The PDK used here is ASAP7 with modified .lib files: the timing, capacitance and power values were changed, while the .lef, .gds and wire RC files are unchanged. All results below are for the modified .lib, and differ from what the original PDK gives.

File: src/rtl/temporizador_secuencial_n.sv
// Sequential dispense timer: drives N_CH motor/valve channels one at a time,
// from channel N_CH-1 down to channel 0, each for its latched cycle count.
// Zero-count channels are skipped without spending cycles.
//
// Ports:
//   i_clk       system clock, rising edge
//   i_reset     asynchronous active-low reset
//   i_trigger   start request, accepted only when idle
//   i_abort     synchronous cancel, wins over i_trigger
//   i_ciclos    per-channel counts, channel k at [k*CNT_W +: CNT_W]
//   o_motor_en  one-hot enable of the active channel
//   o_flags     per-channel completion flags (pulse or sticky, see FLAG_MODE)
//   o_ch_idx    index of the active channel, 0 when idle
//   o_busy      high while a channel is enabled
//   o_done      one-cycle pulse on normal sequence completion
module temporizador_secuencial_n #(
  parameter int unsigned N_CH      = 3,
  parameter int unsigned CNT_W     = 5,
  parameter int unsigned FLAG_MODE = 0,
  parameter int unsigned IDX_W     = (N_CH > 1) ? $clog2(N_CH) : 1
) (
  input  logic                  i_clk,
  input  logic                  i_reset,
  input  logic                  i_trigger,
  input  logic                  i_abort,
  input  logic [N_CH*CNT_W-1:0] i_ciclos,
  output logic [N_CH-1:0]       o_motor_en,
  output logic [N_CH-1:0]       o_flags,
  output logic [IDX_W-1:0]      o_ch_idx,
  output logic                  o_busy,
  output logic                  o_done
);

  typedef enum logic [1:0] {StIdle, StRun, StFin} state_e;

  state_e                r_state, w_state_d;
  logic [N_CH*CNT_W-1:0] r_shadow, w_shadow_d;
  logic [CNT_W-1:0]      r_cnt, w_cnt_d;
  logic [IDX_W-1:0]      r_idx, w_idx_d;
  logic [N_CH-1:0]       r_motor, w_motor_d;
  logic [N_CH-1:0]       r_flags, w_flags_d;
  logic                  r_busy, w_busy_d;
  logic                  r_done, w_done_d;

  logic                  w_first_found, w_next_found;
  logic [IDX_W-1:0]      w_first_idx, w_next_idx;
  logic [CNT_W-1:0]      w_cur_cnt;

  // Channel search. The first channel is picked from the live inputs because
  // the shadow copy is only loaded on the same edge. Later assignments win, so
  // the loop yields the highest qualifying index.
  always_comb begin
    w_first_found = 1'b0;
    w_first_idx   = '0;
    w_next_found  = 1'b0;
    w_next_idx    = '0;
    w_cur_cnt     = '0;
    for (int k = 0; k < int'(N_CH); k++) begin
      if (i_ciclos[k*CNT_W +: CNT_W] != '0) begin
        w_first_found = 1'b1;
        w_first_idx   = IDX_W'(k);
      end
      if ((k < int'(r_idx)) && (r_shadow[k*CNT_W +: CNT_W] != '0)) begin
        w_next_found = 1'b1;
        w_next_idx   = IDX_W'(k);
      end
      if (IDX_W'(k) == r_idx) begin
        w_cur_cnt = r_shadow[k*CNT_W +: CNT_W];
      end
    end
  end

  always_comb begin
    w_state_d  = r_state;
    w_shadow_d = r_shadow;
    w_cnt_d    = r_cnt;
    w_idx_d    = r_idx;
    w_motor_d  = r_motor;
    w_busy_d   = r_busy;
    w_done_d   = 1'b0;
    // Pulse flags drop every cycle; sticky flags hold until the next start.
    w_flags_d  = (FLAG_MODE != 0) ? r_flags : '0;

    if (i_abort) begin
      w_state_d = StIdle;
      w_cnt_d   = '0;
      w_idx_d   = '0;
      w_motor_d = '0;
      w_busy_d  = 1'b0;
    end else begin
      unique case (r_state)
        StIdle: begin
          if (i_trigger) begin
            w_shadow_d = i_ciclos;
            w_flags_d  = '0;
            if (w_first_found) begin
              w_state_d = StRun;
              w_cnt_d   = CNT_W'(1);
              w_idx_d   = w_first_idx;
              w_motor_d = N_CH'(1) << w_first_idx;
              w_busy_d  = 1'b1;
            end else begin
              w_state_d = StFin;
              w_done_d  = 1'b1;
            end
          end
        end
        StRun: begin
          if (r_cnt == w_cur_cnt) begin
            w_flags_d = w_flags_d | (N_CH'(1) << r_idx);
            if (w_next_found) begin
              w_cnt_d   = CNT_W'(1);
              w_idx_d   = w_next_idx;
              w_motor_d = N_CH'(1) << w_next_idx;
            end else begin
              w_state_d = StFin;
              w_done_d  = 1'b1;
              w_cnt_d   = '0;
              w_idx_d   = '0;
              w_motor_d = '0;
              w_busy_d  = 1'b0;
            end
          end else begin
            w_cnt_d = r_cnt + CNT_W'(1);
          end
        end
        StFin: begin
          w_state_d = StIdle;
        end
        default: begin
          w_state_d = StIdle;
        end
      endcase
    end
  end

  always_ff @(posedge i_clk or negedge i_reset) begin
    if (!i_reset) begin
      r_state  <= StIdle;
      r_shadow <= '0;
      r_cnt    <= '0;
      r_idx    <= '0;
      r_motor  <= '0;
      r_flags  <= '0;
      r_busy   <= 1'b0;
      r_done   <= 1'b0;
    end else begin
      r_state  <= w_state_d;
      r_shadow <= w_shadow_d;
      r_cnt    <= w_cnt_d;
      r_idx    <= w_idx_d;
      r_motor  <= w_motor_d;
      r_flags  <= w_flags_d;
      r_busy   <= w_busy_d;
      r_done   <= w_done_d;
    end
  end

  assign o_motor_en = r_motor;
  assign o_flags    = r_flags;
  assign o_ch_idx   = r_idx;
  assign o_busy     = r_busy;
  assign o_done     = r_done;

endmodule

File: config.mk
export PLATFORM = asap7
export DESIGN_NAME = temporizador_secuencial_n
export DESIGN_NICKNAME = d
export VERILOG_FILES = /design/src/rtl/temporizador_secuencial_n.sv
export SDC_FILE = /design/constraint.sdc
export NUM_CORES = 1
export LEC_CHECK = 0
export ABC_CLOCK_PERIOD_IN_PS = 480
export BUFFER_PORTS_ARGS = -buffer_cell BUFx4_ASAP7_75t_R
export CORE_ASPECT_RATIO = 1.2
export CORE_MARGIN = 0.5
export CORE_UTILIZATION = 40
export CORNER = TC
export DETAILED_ROUTE_END_ITERATION = 16
export PLACE_DENSITY_LB_ADDON = 0.3
export SETUP_SLACK_MARGIN = 5.0
export SLEW_MARGIN = 20
export SYNTH_ARGS = -nofsm -noshare
export SYNTH_HDL_FRONTEND = slang
export SYNTH_SLANG_ARGS = --single-unit
export TC_NLDM_LIB_FILES = /design/modified/asap7sc7p5t_AO_RVT_TT_nldm_211120.lib /design/modified/asap7sc7p5t_INVBUF_RVT_TT_nldm_220122.lib /design/modified/asap7sc7p5t_OA_RVT_TT_nldm_211120.lib /design/modified/asap7sc7p5t_SIMPLE_RVT_TT_nldm_211120.lib /design/modified/asap7sc7p5t_SEQ_RVT_TT_nldm_220123.lib
File: constraint.sdc
# times in ps, capacitances in fF
create_clock -name i_clk -period 480 [get_ports i_clk]
set_input_delay 144 -clock i_clk [delete_from_list [all_inputs] [get_ports i_clk]]
set_output_delay 144 -clock i_clk [all_outputs]
set_load 1 [all_outputs]
File: asap7_excerpts/config.mk
# Excerpt of asap7/config.mk
# A value set with ?= is a default, which the design's own settings replace.
export DONT_USE_CELLS          = *x1p*_ASAP7* *xp*_ASAP7*
export DONT_USE_CELLS          += SDF* ICG*
export PLACE_DENSITY ?= 0.60
export MIN_ROUTING_LAYER       ?= M2
export MIN_CLK_ROUTING_LAYER   ?= M4
export MAX_ROUTING_LAYER       ?= M7
File: asap7_excerpts/tech.lef
# Excerpt of asap7/lef/asap7_tech_1x_201209.lef
LAYER M2
  TYPE ROUTING ;
  DIRECTION HORIZONTAL ;
  WIDTH 0.018 ;
  PITCH 0.045 0.036 ;
END M2
LAYER M3
  TYPE ROUTING ;
  DIRECTION VERTICAL ;
  PITCH 0.036 ;
  WIDTH 0.018 ;
END M3
LAYER M4
  TYPE ROUTING ;
  DIRECTION HORIZONTAL ;
  PITCH 0.048 ;
  WIDTH 0.024 ;
END M4
LAYER M5
  TYPE ROUTING ;
  DIRECTION VERTICAL ;
  PITCH 0.048 ;
  WIDTH 0.024 ;
END M5
LAYER M6
  TYPE ROUTING ;
  DIRECTION HORIZONTAL ;
  PITCH 0.064 ;
  WIDTH 0.032 ;
END M6
LAYER M7
  TYPE ROUTING ;
  DIRECTION VERTICAL ;
  PITCH 0.064 ;
  WIDTH 0.032 ;
  TYPE ROUTING ;
  DIRECTION VERTICAL ;
END M7
# Excerpt of asap7/lef/asap7sc7p5t_28_R_1x_220121a.lef
SITE asap7sc7p5t
  CLASS CORE ;
  SIZE 0.054 BY 0.270 ;
END asap7sc7p5t
File: asap7_excerpts/setRC.tcl
# Excerpt of asap7/setRC.tcl
# kohm/um and fF/um, for estimates until the routed wires are extracted.
set_layer_rc -layer M2 -resistance 4.62311E-02 -capacitance 1.84542E-01
set_layer_rc -layer M3 -resistance 3.63251E-02 -capacitance 1.53955E-01
set_layer_rc -layer M4 -resistance 2.03083E-02 -capacitance 1.89434E-01
set_layer_rc -layer M5 -resistance 1.93005E-02 -capacitance 1.71593E-01
set_layer_rc -layer M6 -resistance 1.18619E-02 -capacitance 1.76146E-01
set_layer_rc -layer M7 -resistance 1.25311E-02 -capacitance 1.47030E-01
set_wire_rc -signal -resistance 3.23151E-02 -capacitance 1.73323E-01
set_wire_rc -clock -resistance 5.13971E-02 -capacitance 1.44549E-01
File: asap7_excerpts/modified/cells.lib
/* modified .lib (not the original values) */
/* An excerpt, not the whole library; the values are the modified ones that the flow read. It holds,
   for a selection of cell families, the type with the most instances after synthesis of the first
   run. Some cells of the worst setup path after synthesis of the first run are included. Some of
   that path's arcs have their delay table, with only the index points near the path's slews and
   loads. Of an arc's conditions, only those that set its delay on the path are kept. The other
   tables are samples, cut to their first index points. Units and nominal conditions, the same in
   each file, are given once. Other cells, attributes and tables are omitted. */
/* /design/modified/asap7sc7p5t_AO_RVT_TT_nldm_211120.lib (modified) */
library (asap7sc7p5t_AO_RVT_TT_nldm_211120) {
  delay_model : table_lookup;
  capacitive_load_unit (1,ff);
  leakage_power_unit : "1pW";
  time_unit : "1ps";
  voltage_unit : "1V";
  nom_voltage : 0.7;
  lu_table_template (delay_template_7x7_x1) {
    variable_1 : input_net_transition;
    variable_2 : total_output_net_capacitance;
  }
  power_lut_template (power_template_7x7_x1) {
    variable_1 : input_transition_time;
    variable_2 : total_output_net_capacitance;
  }
  cell (AO21x1_ASAP7_75t_R) {
    area : 0.08748;
    leakage_power () {
      value : 63.0932;
    }
    pin (Y) {
      direction : output;
      function : "(A1 * A2) + (B)";
      internal_power () {
        related_pin : "B";
        when : "(!A1 * !A2)";
        rise_power (power_template_7x7_x1) {
          index_1 ("5, 10, 20");
          index_2 ("0.72, 1.44, 2.88");
          values ( \
            "0.0899541, 0.0935621, 0.0965161", \
            "0.0862517, 0.0896559, 0.0927184", \
            "0.082624, 0.0854931, 0.0893578" \
          );
        }
      }
    }
    pin (A1) {
      direction : input;
      capacitance : 0.511543;
    }
    pin (A2) {
      direction : input;
      capacitance : 0.524418;
    }
    pin (B) {
      direction : input;
      capacitance : 0.525078;
    }
  }
  cell (AO21x2_ASAP7_75t_R) {
    area : 0.10206;
    pin (Y) {
      direction : output;
      function : "(A1 * A2) + (B)";
      timing () {
        related_pin : "B";
        timing_sense : positive_unate;
        timing_type : combinational;
        when : "(!A1 * A2)";
        cell_fall (delay_template_7x7_x1) {
          index_1 ("5, 10, 20");
          index_2 ("1.44, 2.88");
          values ( \
            "37.0396, 42.1265", \
            "38.8791, 43.9641", \
            "42.6165, 47.7366" \
          );
        }
      }
    }
    pin (A1) {
      direction : input;
      capacitance : 0.511832;
    }
    pin (A2) {
      direction : input;
      capacitance : 0.526056;
    }
    pin (B) {
      direction : input;
      capacitance : 0.52665;
    }
  }
}
/* /design/modified/asap7sc7p5t_INVBUF_RVT_TT_nldm_220122.lib (modified) */
library (asap7sc7p5t_INVBUF_RVT_TT_nldm_211120) {
  lu_table_template (delay_template_7x7_x1) {
    variable_1 : input_net_transition;
    variable_2 : total_output_net_capacitance;
  }
  power_lut_template (power_template_7x7_x1) {
    variable_1 : input_transition_time;
    variable_2 : total_output_net_capacitance;
  }
  cell (BUFx2_ASAP7_75t_R) {
    area : 0.0729;
    leakage_power () {
      value : 128.24;
    }
    pin (Y) {
      direction : output;
      function : "A";
    }
    pin (A) {
      direction : input;
      capacitance : 0.416738;
    }
  }
  cell (BUFx6f_ASAP7_75t_R) {
    area : 0.1458;
    pin (Y) {
      direction : output;
      function : "A";
      timing () {
        related_pin : "A";
        timing_sense : positive_unate;
        timing_type : combinational;
        cell_fall (delay_template_7x7_x1) {
          index_1 ("10, 20");
          index_2 ("2.88, 5.76, 11.52");
          values ( \
            "19.4544, 21.9298, 26.074", \
            "23.3864, 25.8268, 29.9714" \
          );
        }
      }
    }
    pin (A) {
      direction : input;
      capacitance : 0.938239;
    }
  }
  cell (INVx1_ASAP7_75t_R) {
    area : 0.04374;
    leakage_power () {
      value : 32.7416;
    }
    pin (Y) {
      direction : output;
      function : "!A";
      timing () {
        related_pin : "A";
        timing_sense : negative_unate;
        timing_type : combinational;
        cell_rise (delay_template_7x7_x1) {
          index_1 ("5, 10, 20");
          index_2 ("0.72, 1.44");
          values ( \
            "7.11436, 10.1365", \
            "8.96034, 11.9644", \
            "11.941, 15.7267" \
          );
        }
      }
      internal_power () {
        related_pin : "A";
        rise_power (power_template_7x7_x1) {
          index_1 ("5, 10");
          index_2 ("0.72, 1.44, 2.88");
          values ( \
            "0.16048, 0.164679, 0.167516", \
            "0.153433, 0.157394, 0.158607" \
          );
        }
      }
    }
    pin (A) {
      direction : input;
      capacitance : 0.663323;
    }
  }
}
/* /design/modified/asap7sc7p5t_OA_RVT_TT_nldm_211120.lib (modified) */
library (asap7sc7p5t_OA_RVT_TT_nldm_211120) {
  lu_table_template (delay_template_7x7_x1) {
    variable_1 : input_net_transition;
    variable_2 : total_output_net_capacitance;
  }
  cell (OA211x2_ASAP7_75t_R) {
    area : 0.11664;
    leakage_power () {
      value : 102.99;
    }
    pin (Y) {
      direction : output;
      function : "(A1 * B * C) + (A2 * B * C)";
      timing () {
        related_pin : "B";
        timing_sense : positive_unate;
        timing_type : combinational;
        when : "(A1 * A2 * C)";
        cell_fall (delay_template_7x7_x1) {
          index_1 ("10, 20, 40");
          index_2 ("1.44, 2.88");
          values ( \
            "37.5721, 41.6957", \
            "40.9385, 45.0422", \
            "48.6824, 52.7318" \
          );
        }
      }
    }
    pin (A1) {
      direction : input;
      capacitance : 0.497854;
    }
    pin (A2) {
      direction : input;
      capacitance : 0.527246;
    }
    pin (B) {
      direction : input;
      capacitance : 0.401688;
    }
    pin (C) {
      direction : input;
      capacitance : 0.412543;
    }
  }
}
/* /design/modified/asap7sc7p5t_SIMPLE_RVT_TT_nldm_211120.lib (modified) */
library (asap7sc7p5t_SIMPLE_RVT_TT_nldm_211120) {
  lu_table_template (delay_template_7x7_x1) {
    variable_1 : input_net_transition;
    variable_2 : total_output_net_capacitance;
  }
  cell (AND3x1_ASAP7_75t_R) {
    area : 0.08748;
    leakage_power () {
      value : 47.3572;
    }
    pin (Y) {
      direction : output;
      function : "(A * B * C)";
    }
    pin (A) {
      direction : input;
      capacitance : 0.60155;
    }
    pin (B) {
      direction : input;
      capacitance : 0.564075;
    }
    pin (C) {
      direction : input;
      capacitance : 0.563336;
    }
  }
  cell (AND5x1_ASAP7_75t_R) {
    area : 0.11664;
    pin (Y) {
      direction : output;
      function : "(A * B * C * D * E)";
      timing () {
        related_pin : "E";
        timing_sense : positive_unate;
        timing_type : combinational;
        cell_fall (delay_template_7x7_x1) {
          index_1 ("10, 20, 40");
          index_2 ("5.76, 11.52");
          values ( \
            "47.1637, 68.7342", \
            "51.441, 73.013", \
            "59.3881, 80.9685" \
          );
        }
      }
    }
    pin (A) {
      direction : input;
      capacitance : 0.525763;
    }
    pin (B) {
      direction : input;
      capacitance : 0.477015;
    }
    pin (C) {
      direction : input;
      capacitance : 0.476069;
    }
    pin (D) {
      direction : input;
      capacitance : 0.477536;
    }
    pin (E) {
      direction : input;
      capacitance : 0.515124;
    }
  }
  cell (NAND2x1_ASAP7_75t_R) {
    area : 0.08748;
    leakage_power () {
      value : 57.4784;
    }
    pin (Y) {
      direction : output;
      function : "(!A) + (!B)";
      timing () {
        related_pin : "A";
        timing_sense : negative_unate;
        timing_type : combinational;
        cell_rise (delay_template_7x7_x1) {
          index_1 ("5, 10");
          index_2 ("0.72, 1.44");
          values ( \
            "10.9997, 14.1418", \
            "12.818, 16.0632" \
          );
        }
      }
    }
    pin (A) {
      direction : input;
      capacitance : 1.0892;
    }
    pin (B) {
      direction : input;
      capacitance : 1.08936;
    }
  }
  cell (NOR2x1_ASAP7_75t_R) {
    area : 0.08748;
    leakage_power () {
      value : 49.2377;
    }
    pin (Y) {
      direction : output;
      function : "(!A * !B)";
      timing () {
        related_pin : "A";
        timing_sense : negative_unate;
        timing_type : combinational;
        cell_rise (delay_template_7x7_x1) {
          index_1 ("5, 10, 20");
          index_2 ("0.72, 1.44, 2.88");
          values ( \
            "13.7693, 17.9317, 26.1318", \
            "16, 20.1953, 28.438", \
            "19.5418, 24.2101, 32.497" \
          );
        }
      }
    }
    pin (A) {
      direction : input;
      capacitance : 0.75102;
    }
    pin (B) {
      direction : input;
      capacitance : 0.762885;
    }
  }
  cell (OR3x1_ASAP7_75t_R) {
    area : 0.08748;
    leakage_power () {
      value : 65.1991;
    }
    pin (Y) {
      direction : output;
      function : "(A) + (B) + (C)";
    }
    pin (A) {
      direction : input;
      capacitance : 0.538273;
    }
    pin (B) {
      direction : input;
      capacitance : 0.503286;
    }
    pin (C) {
      direction : input;
      capacitance : 0.503547;
    }
  }
  cell (OR5x1_ASAP7_75t_R) {
    area : 0.11664;
    pin (Y) {
      direction : output;
      function : "(A) + (B) + (C) + (D) + (E)";
      timing () {
        related_pin : "E";
        timing_sense : positive_unate;
        timing_type : combinational;
        cell_fall (delay_template_7x7_x1) {
          index_1 ("5, 10");
          index_2 ("1.44, 2.88");
          values ( \
            "67.9807, 77.8325", \
            "69.4294, 79.3382" \
          );
        }
      }
    }
    pin (A) {
      direction : input;
      capacitance : 0.470162;
    }
    pin (B) {
      direction : input;
      capacitance : 0.427397;
    }
    pin (C) {
      direction : input;
      capacitance : 0.425885;
    }
    pin (D) {
      direction : input;
      capacitance : 0.426459;
    }
    pin (E) {
      direction : input;
      capacitance : 0.460409;
    }
  }
  cell (TIEHIx1_ASAP7_75t_R) {
    area : 0.04374;
    leakage_power () {
      value : 0.464721;
    }
    pin (H) {
      direction : output;
      function : "1";
    }
  }
  cell (XNOR2x2_ASAP7_75t_R) {
    area : 0.16038;
    leakage_power () {
      value : 151.384;
    }
    pin (Y) {
      direction : output;
      function : "(A * B) + (!A * !B)";
      timing () {
        related_pin : "A";
        timing_sense : positive_unate;
        timing_type : combinational;
        when : "B";
        cell_rise (delay_template_7x7_x1) {
          index_1 ("5, 10");
          index_2 ("1.44, 2.88");
          values ( \
            "25.0254, 29.2488", \
            "26.3449, 30.5677" \
          );
        }
      }
    }
    pin (A) {
      direction : input;
      capacitance : 0.924022;
    }
    pin (B) {
      direction : input;
      capacitance : 0.893331;
    }
  }
}
/* /design/modified/asap7sc7p5t_SEQ_RVT_TT_nldm_220123.lib (modified) */
library (asap7sc7p5t_SEQ_RVT_TT_nldm_220123) {
  lu_table_template (delay_template_7x7) {
    variable_1 : input_net_transition;
    variable_2 : total_output_net_capacitance;
  }
  power_lut_template (passive_power_template_7x1) {
    variable_1 : input_transition_time;
  }
  cell (DFFASRHQNx1_ASAP7_75t_R) {
    area : 0.37908;
    leakage_power () {
      value : 144.278;
    }
    pin (QN) {
      direction : output;
      function : "IQN";
      timing () {
        related_pin : "CLK";
        timing_sense : non_unate;
        timing_type : rising_edge;
        cell_rise (delay_template_7x7) {
          index_1 ("5, 10, 20");
          index_2 ("0.72, 1.44");
          values ( \
            "49.7474, 54.7784", \
            "51.4204, 56.4497", \
            "54.6751, 59.7213" \
          );
        }
      }
    }
    pin (CLK) {
      direction : input;
      capacitance : 0.379577;
      internal_power () {
        when : "(!D * !RESETN * !SETN * !QN)";
        rise_power (passive_power_template_7x1) {
          index_1 ("5, 10, 20");
          values ( \
            "0.248323, 0.24562, 0.241082" \
          );
        }
      }
    }
    pin (D) {
      direction : input;
      capacitance : 0.460577;
    }
    pin (RESETN) {
      direction : input;
      capacitance : 0.606628;
    }
    pin (SETN) {
      direction : input;
      capacitance : 0.885149;
    }
    ff (IQN,IQNN) {
      clear : "!SETN";
      clocked_on : "CLK";
      next_state : "!D";
      preset : "!RESETN";
    }
  }
}
The following results are with the modified .lib, not the original.
# Cells and area after synthesis of the first run, for the excerpt's cell types
# synth_cells_by_type
cell	count	area_um2
DFFASRHQNx1	30	11.372
INVx1	24	1.050
AO21x1	20	1.750
AND3x1	12	1.050
BUFx2	12	0.875
NAND2x1	11	0.962
OR3x1	9	0.787
NOR2x1	8	0.700
OA211x2	7	0.816
OR5x1	4	0.467
AND5x1	3	0.350
XNOR2x2	2	0.321
BUFx6f	2	0.292
AO21x2	2	0.204
TIEHIx1	1	0.044
types not in the excerpt (12)	38	4.112
total	185	25.150

# Slew, load and delay along the worst setup path after synthesis of the first run
# No wires, ideal clock.
# synth_launch
kind	input-to-reg
input_arrival_ps	144.0
# synth_path_arcs
cell	pins	edges	input_slew_ps	load_cap_fF	arc_delay_ps	t_out_ps
OR5x1	E -> Y	fall -> fall	0.0	1.90	69.6	213.6
OR5x1	D -> Y	fall -> fall	33.8	0.40	65.6	279.3
OA211x2	B -> Y	fall -> fall	18.7	0.94	39.1	318.3
BUFx6f	A -> Y	fall -> fall	14.1	4.64	22.6	340.9
AND5x1	E -> Y	fall -> fall	11.0	0.42	27.6	368.5
AO32x1	A3 -> Y	fall -> fall	8.4	0.94	46.5	415.0
BUFx6f	A -> Y	fall -> fall	19.5	5.82	25.7	440.7
AND4x1	B -> Y	fall -> fall	12.6	0.53	19.1	459.8
AO21x2	B -> Y	fall -> fall	9.0	0.46	35.1	494.9
# synth_capture
arrival_time_ps	494.9
required_ps	471.8
path_slack_ps	-23.1

The following results are with the modified .lib, not the original.
==> run summary, run 1 <==
The run finished with clean final reports. The number of placement rows came out at 32. The number of vias after detailed routing is 1820.

The leading cell type by number of instances after synthesis is DFFASRHQNx1. The total placed cells including tap cells is 302. The worst register-to-register path ends at o_ch_idx[1]. The setup TNS after final layout is 0 ps.

Across the VDD grid, the largest voltage drop is 1429 µV. The post-synthesis instance area came out at 25.15 µm². Entering global routing, the biggest net connects 31 pins.

The worst register-to-register path begins at o_motor_en[1]. Internal power comes to 0.1514 mW. The clock latency reported for the late side of the worst-skew pair came out at 50 ps. Global routing used 8.085% of the available tracks.

CTS placed an instance of BUFx2 at the clock tree root. The worst path in the final design needs a cycle of 460.0 ps, including I/O delays and setup. The post-cts gate resize count is 0. The area inside the core boundary came out at 62.05 µm². The final non-filler cell total came out at 308.

For this block, the routed nets add up to 459 µm of wire. Dividing the detail-routed via count by the number of cells gives 5.909. The total of buffers placed on input and output ports came out at 28.

Of the total power, the share spent switching nets is 37.88%. In this run the tightest slew margin relative to its limit is 60.47%. In the post-synthesis netlist, the biggest area contributors are DFFASRHQNx1 45%, AO21x1 7.0%, AND3x1 4.2%, INVx1 4.2%, NAND2x1 3.8%. The final number of max-transition violations was 0.

The fraction of final layout cells sized beyond drive strength 1 is 30.33%. The CTS sink count came out at 30. The post-CTS setup repair buffer count is 0. The highest fanout seen on the critical path came out at 7. The pre-antenna-repair detailed-routing pass consisted of 3 iterations.

The fraction of power consumed by the clock network is 14.4%. The launching instance or port of the critical path is i_ciclos[4]. The average wire per cell in the routed design is 1.490 µm. The floorplan step set the die width to 8.238 µm. The clock-pin transition on the worst setup and hold timing paths came out at 24 ps. The global-route wire length before repair came out at 791 µm. At the pin with the least slew margin, the transition time is 126.5 ps. The CTS H-tree depth is 2.

The worst setup path category is input pin to register. The number of warnings printed during yosys synthesis is 1. The full die area is 79.79 µm². Setup repair after global routing left no endpoint under its margin. The total overflow left after global routing is 0. In this run the vertical extent of the chip is 9.686 µm.

The worst endpoint required time came out at 524 ps. The I/O pin total is 29. Setup violations remaining at the end of the flow were counted as 0. The portion of total power attributed to sequential cells is 37.4%.

The flop and latch count out of synthesis is 30. In the synthesized netlist the dominant register cell turns out to be DFFASRHQNx1. The count of nets left with antenna violations after detail routing is 0.

Cells fill 50.87% of the core in the end. The TritonCTS clock tree is built. Data on the critical path arrives at its endpoint at 504 ps. Sorting the synthesized cells by how often they occur yields 30 x DFFASRHQNx1, 24 x INVx1, 20 x AO21x1.

The worst setup path is captured at a register. The largest buffer count on any clock path is 2. The largest total area in the synthesized netlist belongs to DFFASRHQNx1.

The power per cell area came out at 7724 nW/µm². Synthesis instantiated 27 different standard cells from the library. In this run, the combinational gates consume 48.2% of the power. The completed layout was analyzed and its total power is 0.2438 mW.

The number of hold violations in the final report is 0. The final setup skew is 3.818 ps. Setup slack on the worst reg-to-reg path comes out at 72 ps. The number of global-route vias before repair came out at 1832. The share of the Yosys chip area taken by registers is 45.22%. The worst reg-to-reg path cell count is 8.

The number of max-capacitance violations reported is 0. The critical path ends at o_ch_idx[1]. The clock buffer count from CTS came out at 5. The violation count after the first detailed-routing iteration is 59. The number of diodes added for antenna fixing came out at 0. The worst setup path is launched from an input pin. The synthesized area per cell came out at 0.1360 µm². The DRC violation count after routing came out at 0. The leakage power total is 14.49 nW.

The share of flip-flops with an asynchronous set or reset came out at 100.0%. Routability-driven placement finished with a final weighted congestion of 0.5274. The initial core utilization came out at 40.53%. The area share of the largest cell type after synthesis is 45.22%. Relative to the synthesized area, the layout overhead comes to 25.50%. The post-detailed-placement half-perimeter wirelength came out at 371.5 µm. The analysis attributes to net switching a power of 0.09236 mW. The final-stage net count came out at 264.

The maximum operating frequency is 2174 MHz. The post-route fraction of the period consumed by the critical path came out at 95.83%. The synthesized instance count came out at 185. The tightest hold path in the finished design has a slack of 70.42 ps. The tightest min-delay check is of the register to register type. The count of hold buffers inserted by post-cts repair is 0.
==> how the worst min path moves through the flow <==
| stage | startpoint | endpoint | slack (ps) | cells past startpoint |
|---|---|---|---|---|
| after floorplan | o_motor_en[0] | o_motor_en[0] | 74 | 2 |
| after global placement | o_motor_en[0] | o_motor_en[0] | 73 | 2 |
| after detailed placement | o_motor_en[0] | o_motor_en[0] | 72 | 2 |
| after CTS | o_motor_en[0] | o_motor_en[0] | 71 | 2 |
| after global routing | o_motor_en[0] | o_motor_en[0] | 75 | 2 |
| final | o_motor_en[0] | o_motor_en[0] | 70 | 2 |
==> through the flow <==
| step | instance area [µm²] | setup WS (ps) |
|---|---|---|
| 3_3_place_gp | 31.08 | -31.62 |
| 4_1_cts | 31.57 | 21.07 |
| 3_5_place_dp | 31.08 | -34.58 |
| 6_report | 31.57 | 20.00 |
| 5_1_grt | 31.57 | 18.11 |
| 2_1_floorplan | 26.59 | -9.140 |
==> state kept, by name (all words and copies together), names as in the netlist <==
| register | cells |
|---|---|
| r_shadow | 15 |
| r_cnt | 5 |
| o_flags | 3 |
| o_motor_en | 2 |
| r_state | 2 |
| o_busy | 1 |
| o_ch_idx | 1 |
| o_done | 1 |
==> critical path, stage by stage <==
cell and delay, ps:
BUFx4 25, OR5x1 71, OR5x1 64, OA211x2 46, AND5x2 29, AO32x1 43, BUFx6f 26, AND4x1 20
AO21x2 36
==> area by class of cell <==
class	instances	area [µm²]
clock buffers	6	0.4811
multi-input cells	115	11.63
inverters	25	1.108
repair buffers	38	3.791
well taps	64	1.866
tie cells	30	1.312
flip-flops and latches	30	11.37
fillers	362	30.49
==> cell families (layout without fill, tap and decap cells) <==
logic type	count (synthesis)	after routing	share of synthesized area, %
AO/OA/AOI/OAI	47	47	19.77
XOR/XNOR	2	2	1.275
buffers and inverters	39	69	9.043
flip-flops	30	30	45.22
other	1	30	0.1739
AND/OR/NAND/NOR	66	66	24.52
==> layer usage <==
| layer | vias up | wire [µm] | track usage, % |
|---|---|---|---|
| M2 | 988 | 161 | 15.83 |
| M5 | 0 | 9 | 2.125 |
| M4 | 14 | 31 | 2.247 |
| M7 | - | 0 | 0 |
| M6 | 0 | 0 | 0 |
| M1 | 728 | - | - |
| M3 | 90 | 258 | 18.70 |
==> power by group through the flow <==
stage                     registers (mW)  logic (mW)  clock network (mW)
after global routing              0.0929       0.125              0.0380
after global placement            0.0927       0.117                   0
after CTS                         0.0914       0.118              0.0361
after detailed placement          0.0930       0.118                   0
final                             0.0911       0.118              0.0351
after floorplan                   0.0865       0.101                   0
==> layout by cell type (no fill, tap or decap), drive strengths merged, types with 5 or more instances in the layout <==
cell / synthesis / layout
BUF: 14 / 44
DFFASRHQN: 30 / 30
TIEHI: 1 / 30
INV: 25 / 25
AO21: 22 / 22
AND3: 12 / 12
NAND2: 11 / 11
AND2: 9 / 9
OR3: 9 / 9
AND4: 8 / 8
NOR2: 8 / 8
OA211: 7 / 7
OA21: 5 / 5
OAI21: 5 / 5
Power figures use the tool's default switching activity.
==> run 2: changes to the inputs <==
--- a/config.mk
+++ b/config.mk
@@ -5,7 +5,7 @@
 export SDC_FILE = /design/constraint.sdc
 export NUM_CORES = 1
 export LEC_CHECK = 0
-export ABC_CLOCK_PERIOD_IN_PS = 480
+export ABC_CLOCK_PERIOD_IN_PS = 510
 export BUFFER_PORTS_ARGS = -buffer_cell BUFx4_ASAP7_75t_R
 export CORE_ASPECT_RATIO = 1.2
 export CORE_MARGIN = 0.5
==> constraint.sdc (replaced) <==
# times in ps, capacitances in fF
create_clock -name i_clk -period 510 [get_ports i_clk]
set_input_delay 153 -clock i_clk [delete_from_list [all_inputs] [get_ports i_clk]]
set_output_delay 153 -clock i_clk [all_outputs]
set_load 1 [all_outputs]
The following results are with the modified .lib, not the original.
==> run 2 against run 1 <==
Combinational power is 11% lower. Wire length is 0.44% higher. Hold slack worse by 0.84 ps. Critical path type unchanged. Largest cell class unchanged. Largest power group unchanged. Highest routed layer unchanged.
==> run summary, run 2 (synthesis gave the netlist of run 1 again) <==
The total congestion overflow is 0. The global routing usage summed across all routing layers is 7.946%. In this run the tightest slew margin relative to its limit is 57.31%.

Hold repair after CTS inserted 0 buffers. Hold timing on the final database bottoms out at a slack of 69.58 ps. In the layout the commonest cells are 30 x DFFASRHQNx1, 30 x TIEHIx1, 28 x BUFx4, 24 x INVx1, 20 x AO21x1.

In this run the worst path has a maximum fanout of 7. The maximum operating frequency came out at 2158 MHz. The global-route wire length before repair came out at 782 µm.

The final setup skew is 4.519 ps. Setup repair after global routing left no endpoint under its margin. The DRC violation count after routing is 0.

The kind of end point of the critical path is a register. The CTS H-tree depth came out at 2. The flow ran to the end, and the final reports show no timing, DRC or antenna violations. The worst setup path is of the input pin to register kind. The post-CTS setup repair buffer count is 0. The number of placement rows came out at 32. Traced cell by cell, the critical path runs through BUFx4, OR5x1, OR5x1, OA211x2, AND5x1, AO32x1, BUFx6f, AND3x1, AO21x2. The floorplan die height came out at 9.686 µm. In this run the deepest clock path goes through 2 buffers. The clock buffer count from CTS is 5. On the critical path, the stage with the largest delay is an instance of OR5x1.

The post-route fraction of the period consumed by the critical path came out at 90.85%. The length of the first detailed-routing pass in iterations came out at 4. The M2 capacity usage during global routing is 15.01%. The CTS sink count is 30. The tree is rooted in a BUFx2.

The worst setup timing slack at the placement stage came out at -9.994 ps. The number of vias after detailed routing came out at 1797. The minimum clock period after layout is 463.3 ps. The cell that appears most often on the critical path is OR5x1. STA classifies the critical path startpoint as an input pin.

The number of max-capacitance violations reported is 0. Setup violations remaining at the end of the flow were counted as 0. The final number of max-transition violations is 0. In the final design database the tool counted 261 nets.

The arrival time of data at the critical path endpoint came out at 510 ps. The number of buffers and inverters on the critical path is 2. At the worst endpoint, the required time is 557 ps. From left edge to right edge, the die measures 8.238 µm.

The average via count per standard cell came out at 5.853. The layer flagged by global routing as most heavily used is M3. The I/O pin total came out at 29.

The overall routed net length came out at 461 µm. The full die area is 79.79 µm². The number of diodes added for antenna fixing came out at 0. Global routing consumed, on the M3 layer, 19.03% of the routing resources. The post-detailed-placement half-perimeter wirelength is 371.2 µm. The clock-pin transition on the worst setup and hold timing paths came out at 29 ps. The worst reg-to-reg path cell count came out at 8. The number of global-route vias before repair came to 1791. The longest individual stage delay on the worst path is 70 ps. The total area of sequential cells is 11.37 µm².

Counting buffers and inverters, the worst setup path is 9 cells deep. For this design the static power due to leakage is 14.14 nW. The violation count after the first detailed-routing iteration came out at 45.

The clock latency reported for the late side of the worst-skew pair came out at 53 ps. The worst-case register-to-register setup slack is 101 ps. The number of hold violations in the final report came out at 0. In this run the worst hold path is classified as register to register. In this run the remaining antenna-violating nets after routing total 0. The filler cell count came out at 343. The number of flip-flops in the largest register came out at 15.

For this design the ratio of total power to cell area is 7377 nW/µm². The area taken by multi-input logic gates came out at 11.46 µm². The core region is 62.05 µm².

The design draws 0.2306 mW. The largest vdd supply drop came out at 1552 µV. The post-cts gate resize count is 0. The fraction of final layout cells sized beyond drive strength 1 is 29.63%. The global routing usage on M4 is 1.776%. The pin count of the biggest net entering global routing came out at 31. The TritonCTS clock tree is built. The global placement routability congestion came out at 0.5277. The initial core utilization is 40.53%.

The total of buffers placed on input and output ports is 28. More flip-flops sit in one register than any other, and that register is r_shadow. The cell depth of the worst min-delay path is 2. The cell type group with the largest total delay on the critical path is simple AND/OR/NAND/NOR gates. At the pin with the least slew margin, the transition time is 136.6 ps.

Once routing completed, OpenROAD measured the worst setup slack at 46.65 ps. The average wire per cell in the routed design came out at 1.502 µm. The area growth from synthesis to layout is 24.29%.
-- run 2: final cells by class --
type	count	area share, %
Tap cell	64	5.970
Multi-Input combinational cell	115	36.66
Timing Repair Buffer	35	11.29
Sequential cell	30	36.38
Inverter	25	3.545
Tie cell	30	4.198
Clock buffer	7	1.772
Clock inverter	1	0.1866
-- run 2: final timing paths --
path	from	to
worst max-delay path	i_ciclos[4]	o_motor_en[1]
worst min-delay path	o_motor_en[0]	o_motor_en[0]
worst max register to register	o_motor_en[1]	o_ch_idx[1]
worst min register to register	o_motor_en[0]	o_motor_en[0]
max in group asynchronous	i_reset	r_shadow[6]
min in group asynchronous	i_reset	r_cnt[4]
-- run 2: per-stage QoR --
stage | setup TNS (ps) | util, % | cells | cell area (µm²)
floorplan | 0 | - | 214 | 26.42
global placement | -34.56 | 49.39 | 299 | 30.65
detailed placement | -50.51 | 49.39 | 299 | 30.65
CTS | 0 | 50.38 | 307 | 31.26
global route | 0 | 50.38 | 307 | 31.26
finish | 0 | 50.38 | 307 | 31.26
-- run 2: tightest hold or removal path: cells and delay by family, from the launching register on --
family | cells | cell delay [ps]
DFF | 1 | 54
AOI/OAI and AO/OA | 1 | 23
buffers and inverters | 1 | 10
-- run 2: routing by layer --
metal,wire length [µm],up-vias
M7,0,-
M6,0,0
M5,10,0
M4,29,19
M3,261,84
M2,160,970
M1,-,724
-- run 2: where the power goes --
part / leakage (nW) / total (mW) / switching, mW / internal, mW
Combinational: 11.2 / 0.105 / 0.0505 / 0.0540
Sequential: 2.40 / 0.0879 / 0.0172 / 0.0706
Clock: 0.546 / 0.0382 / 0.0205 / 0.0177
==> run 3: changes to the inputs <==
==> constraint.sdc (replaced) <==
# times in ps, capacitances in fF
create_clock -name i_clk -period 510 [get_ports i_clk]
set_input_delay 25.5 -clock i_clk [delete_from_list [all_inputs] [get_ports i_clk]]
set_output_delay 25.5 -clock i_clk [all_outputs]
set_load 1 [all_outputs]
The following results are with the modified .lib, not the original.
==> run 3 against run 2 <==
Utilization is 0.75 points lower. Count of clock-buffer cells in the layout is 1 lower. Sequential cell count stayed put. Register-to-register slack worse by 3 ps. Critical path type is now register to register. Sequential power is 4.7% lower. Critical path depth is 2 lower. Maximum frequency is 12% higher. Worst setup slack better by 51 ps.
==> run summary, run 3 (synthesis gave the netlist of run 1 again) <==
In this run, placement finished with an instance count of 295. The number of global-route vias before repair is 1671. The signal on the critical path passes through NAND2x1, OR5x1, OA211x2, AND5x1, AO32x1, INVx2, AO21x2. The clock latency reported for the late side of the worst-skew pair is 51 ps. The routed layout has 1776 vias. The number of placement rows is 32. The number of flip-flops in the largest register came out at 15.

In the finished design, the share of the clock period the worst path needs comes to 80.91%. The length of the first detailed-routing pass in iterations came out at 2. Compared with the post-synthesis result, the final layout area differs by 22.43%. The area inside the core boundary is 62.05 µm².

Based on the critical path, the design can be clocked at up to 2423 MHz. The final-stage net count came out at 258. The power per cell area is 7281 nW/µm². The number of setup violations in the final report came out at 0. The count of nets left with antenna violations after detail routing came out at 0. The overall routed net length is 446 µm. The DRC violation count after routing came out at 0. The minimum setup slack in the final design came out at 97.36 ps.

The run finished with clean final reports. At the end of the flow the core is filled with cells to 49.62%. The final number of max-transition violations is 0. At the pin with the least slew margin, the transition time is 95.77 ps. The worst setup timing slack at the placement stage is 68.26 ps. On the final layout, the worst hold slack is 0.7293 ps. The violation count after the first detailed-routing iteration came out at 22.

STA classifies the critical path startpoint as a register. The largest individual stage delay along the critical path comes from the cell DFFASRHQNx1. In this run the number of H-tree levels came out at 2. For this design, the sink count on the clock tree is 30. The total of buffers placed on input and output ports is 28. The total congestion overflow is 0.

The type of the tightest min-delay check is input pin to async pin. The global placement routability congestion is 0.5243. The number of diodes added for antenna fixing is 0. The I/O pin total came out at 29. The post-detailed-placement half-perimeter wirelength came out at 353.6 µm. The global-route wire length before repair came out at 732 µm. The largest single stage delay on the critical path is 86 ps. VDD sags by at most 1700 µV.

The worst endpoint required time is 544 ps. The setup TNS after final layout came out at 0 ps. Max-cap violations in this run came to 0.

The highest fanout seen on the critical path came out at 8. Counting the buffers created by CTS gives 5. STA classifies the critical path endpoint as a register. The top cell types in the final layout, fill and taps aside, are 30 x DFFASRHQNx1, 30 x TIEHIx1, 28 x BUFx4, 24 x INVx1, 20 x AO21x1.

The die covers 79.79 µm². The TritonCTS clock tree is built. The average via count per standard cell came out at 5.881.

The post-CTS setup repair buffer count came out at 0. The wire length on M3 is 244 µm. After clock tree synthesis, the clock-pin slew on the worst setup and hold paths is 25 ps. The die is 8.238 µm wide.

The buffering stage count on the worst path with inverters included came out at 1. The average wire per cell in the routed design is 1.477 µm. The global routing usage summed across all routing layers is 7.466%.

The tree is rooted in a BUFx2. The leakage power total is 13.27 nW. The fraction of final layout cells sized beyond drive strength 1 is 28.15%. The final non-filler cell total came out at 302. Once the floorplan was initialized, standard cells occupied 40.53% of the core. The critical path is of the register to register type. The minimum clock period after layout came out at 412.6 ps. The M4 wirelength from detailed routing came out at 20 µm. Entering global routing, the biggest net connects 31 pins. For the worst setup path, the data arrival time is 447 ps. The relative slew slack came out at 70.07%. The floorplan die height came out at 9.686 µm. The number of hold violations in the final report is 0. The cell type group with the largest total delay on the critical path is compound AO/OA/AOI/OAI gates. The largest buffer count on any clock path came out at 2.

Setup repair after global routing left no endpoint under its margin. The final setup skew is 3.563 ps. More flip-flops sit in one register than any other, and that register is r_shadow.

In the final routing, the length of wire on M2 measures 170 µm.
[run 3: cell count changes in the layout (fill, tap and decap cells not counted)]
cell	previous run	this run
INVx2	2	1
BUFx6f	1	0
BUFx3	6	3
[run 3: final timing paths]
kind / start / end / slack (ps) / cells after the start
max: r_state[1] / o_ch_idx[1] / 97 / 7
min: i_reset / o_flags[2] / 0.7 / 2
max reg2reg: r_state[1] / o_ch_idx[1] / 97 / 7
min reg2reg: o_motor_en[0] / o_motor_en[0] / 71 / 2
max in group asynchronous: i_reset / r_shadow[0] / 485 / 2
min in group i_clk: i_ciclos[3] / r_shadow[3] / 13 / 2
[run 3: stage by stage]
stage / total power, mW / area, µm²
final: 0.2242 / 30.79
after global routing: 0.2336 / 30.79
after CTS: 0.2252 / 30.79
after detailed placement: 0.1927 / 30.24
after global placement: 0.1921 / 30.24
after floorplan: 0.1744 / 26.42
[run 3: cell type report]
cell class                 instances  area (µm²)
fill                             358       31.26
sequential                        30       11.37
multi-input combinational        115       11.46
timing repair buffer              32       3.193
clock buffer                       6      0.4811
tie                               30       1.312
tap                               64       1.866
inverter                          25       1.108
[run 3: what timing repair did]
| item | 4_1_cts | 5_1_grt |
|---|---|---|
| hold endpoints to repair | 30 | 0 |
| gates resized for setup | 0 | 0 |
| hold buffers | 1 | 0 |
[run 3: power breakdown]
part	internal, mW	switching (mW)	leakage [nW]	total, mW
sequential	0.0707	0.0131	2.40	0.0838
combinational	0.0529	0.0543	10.4	0.107
clock	0.0150	0.0181	0.449	0.0331
total	0.139	0.0856	13.3	0.224
[run 3: metal layers]
metal	global-route usage, %	share of wire (%)	up-vias
M1	-	-	716
M5	2.461	2.2	0
M7	0	0	-
M3	16.65	55	71
M6	0	0	0
M2	15.16	38	973
M4	1.829	4.5	16
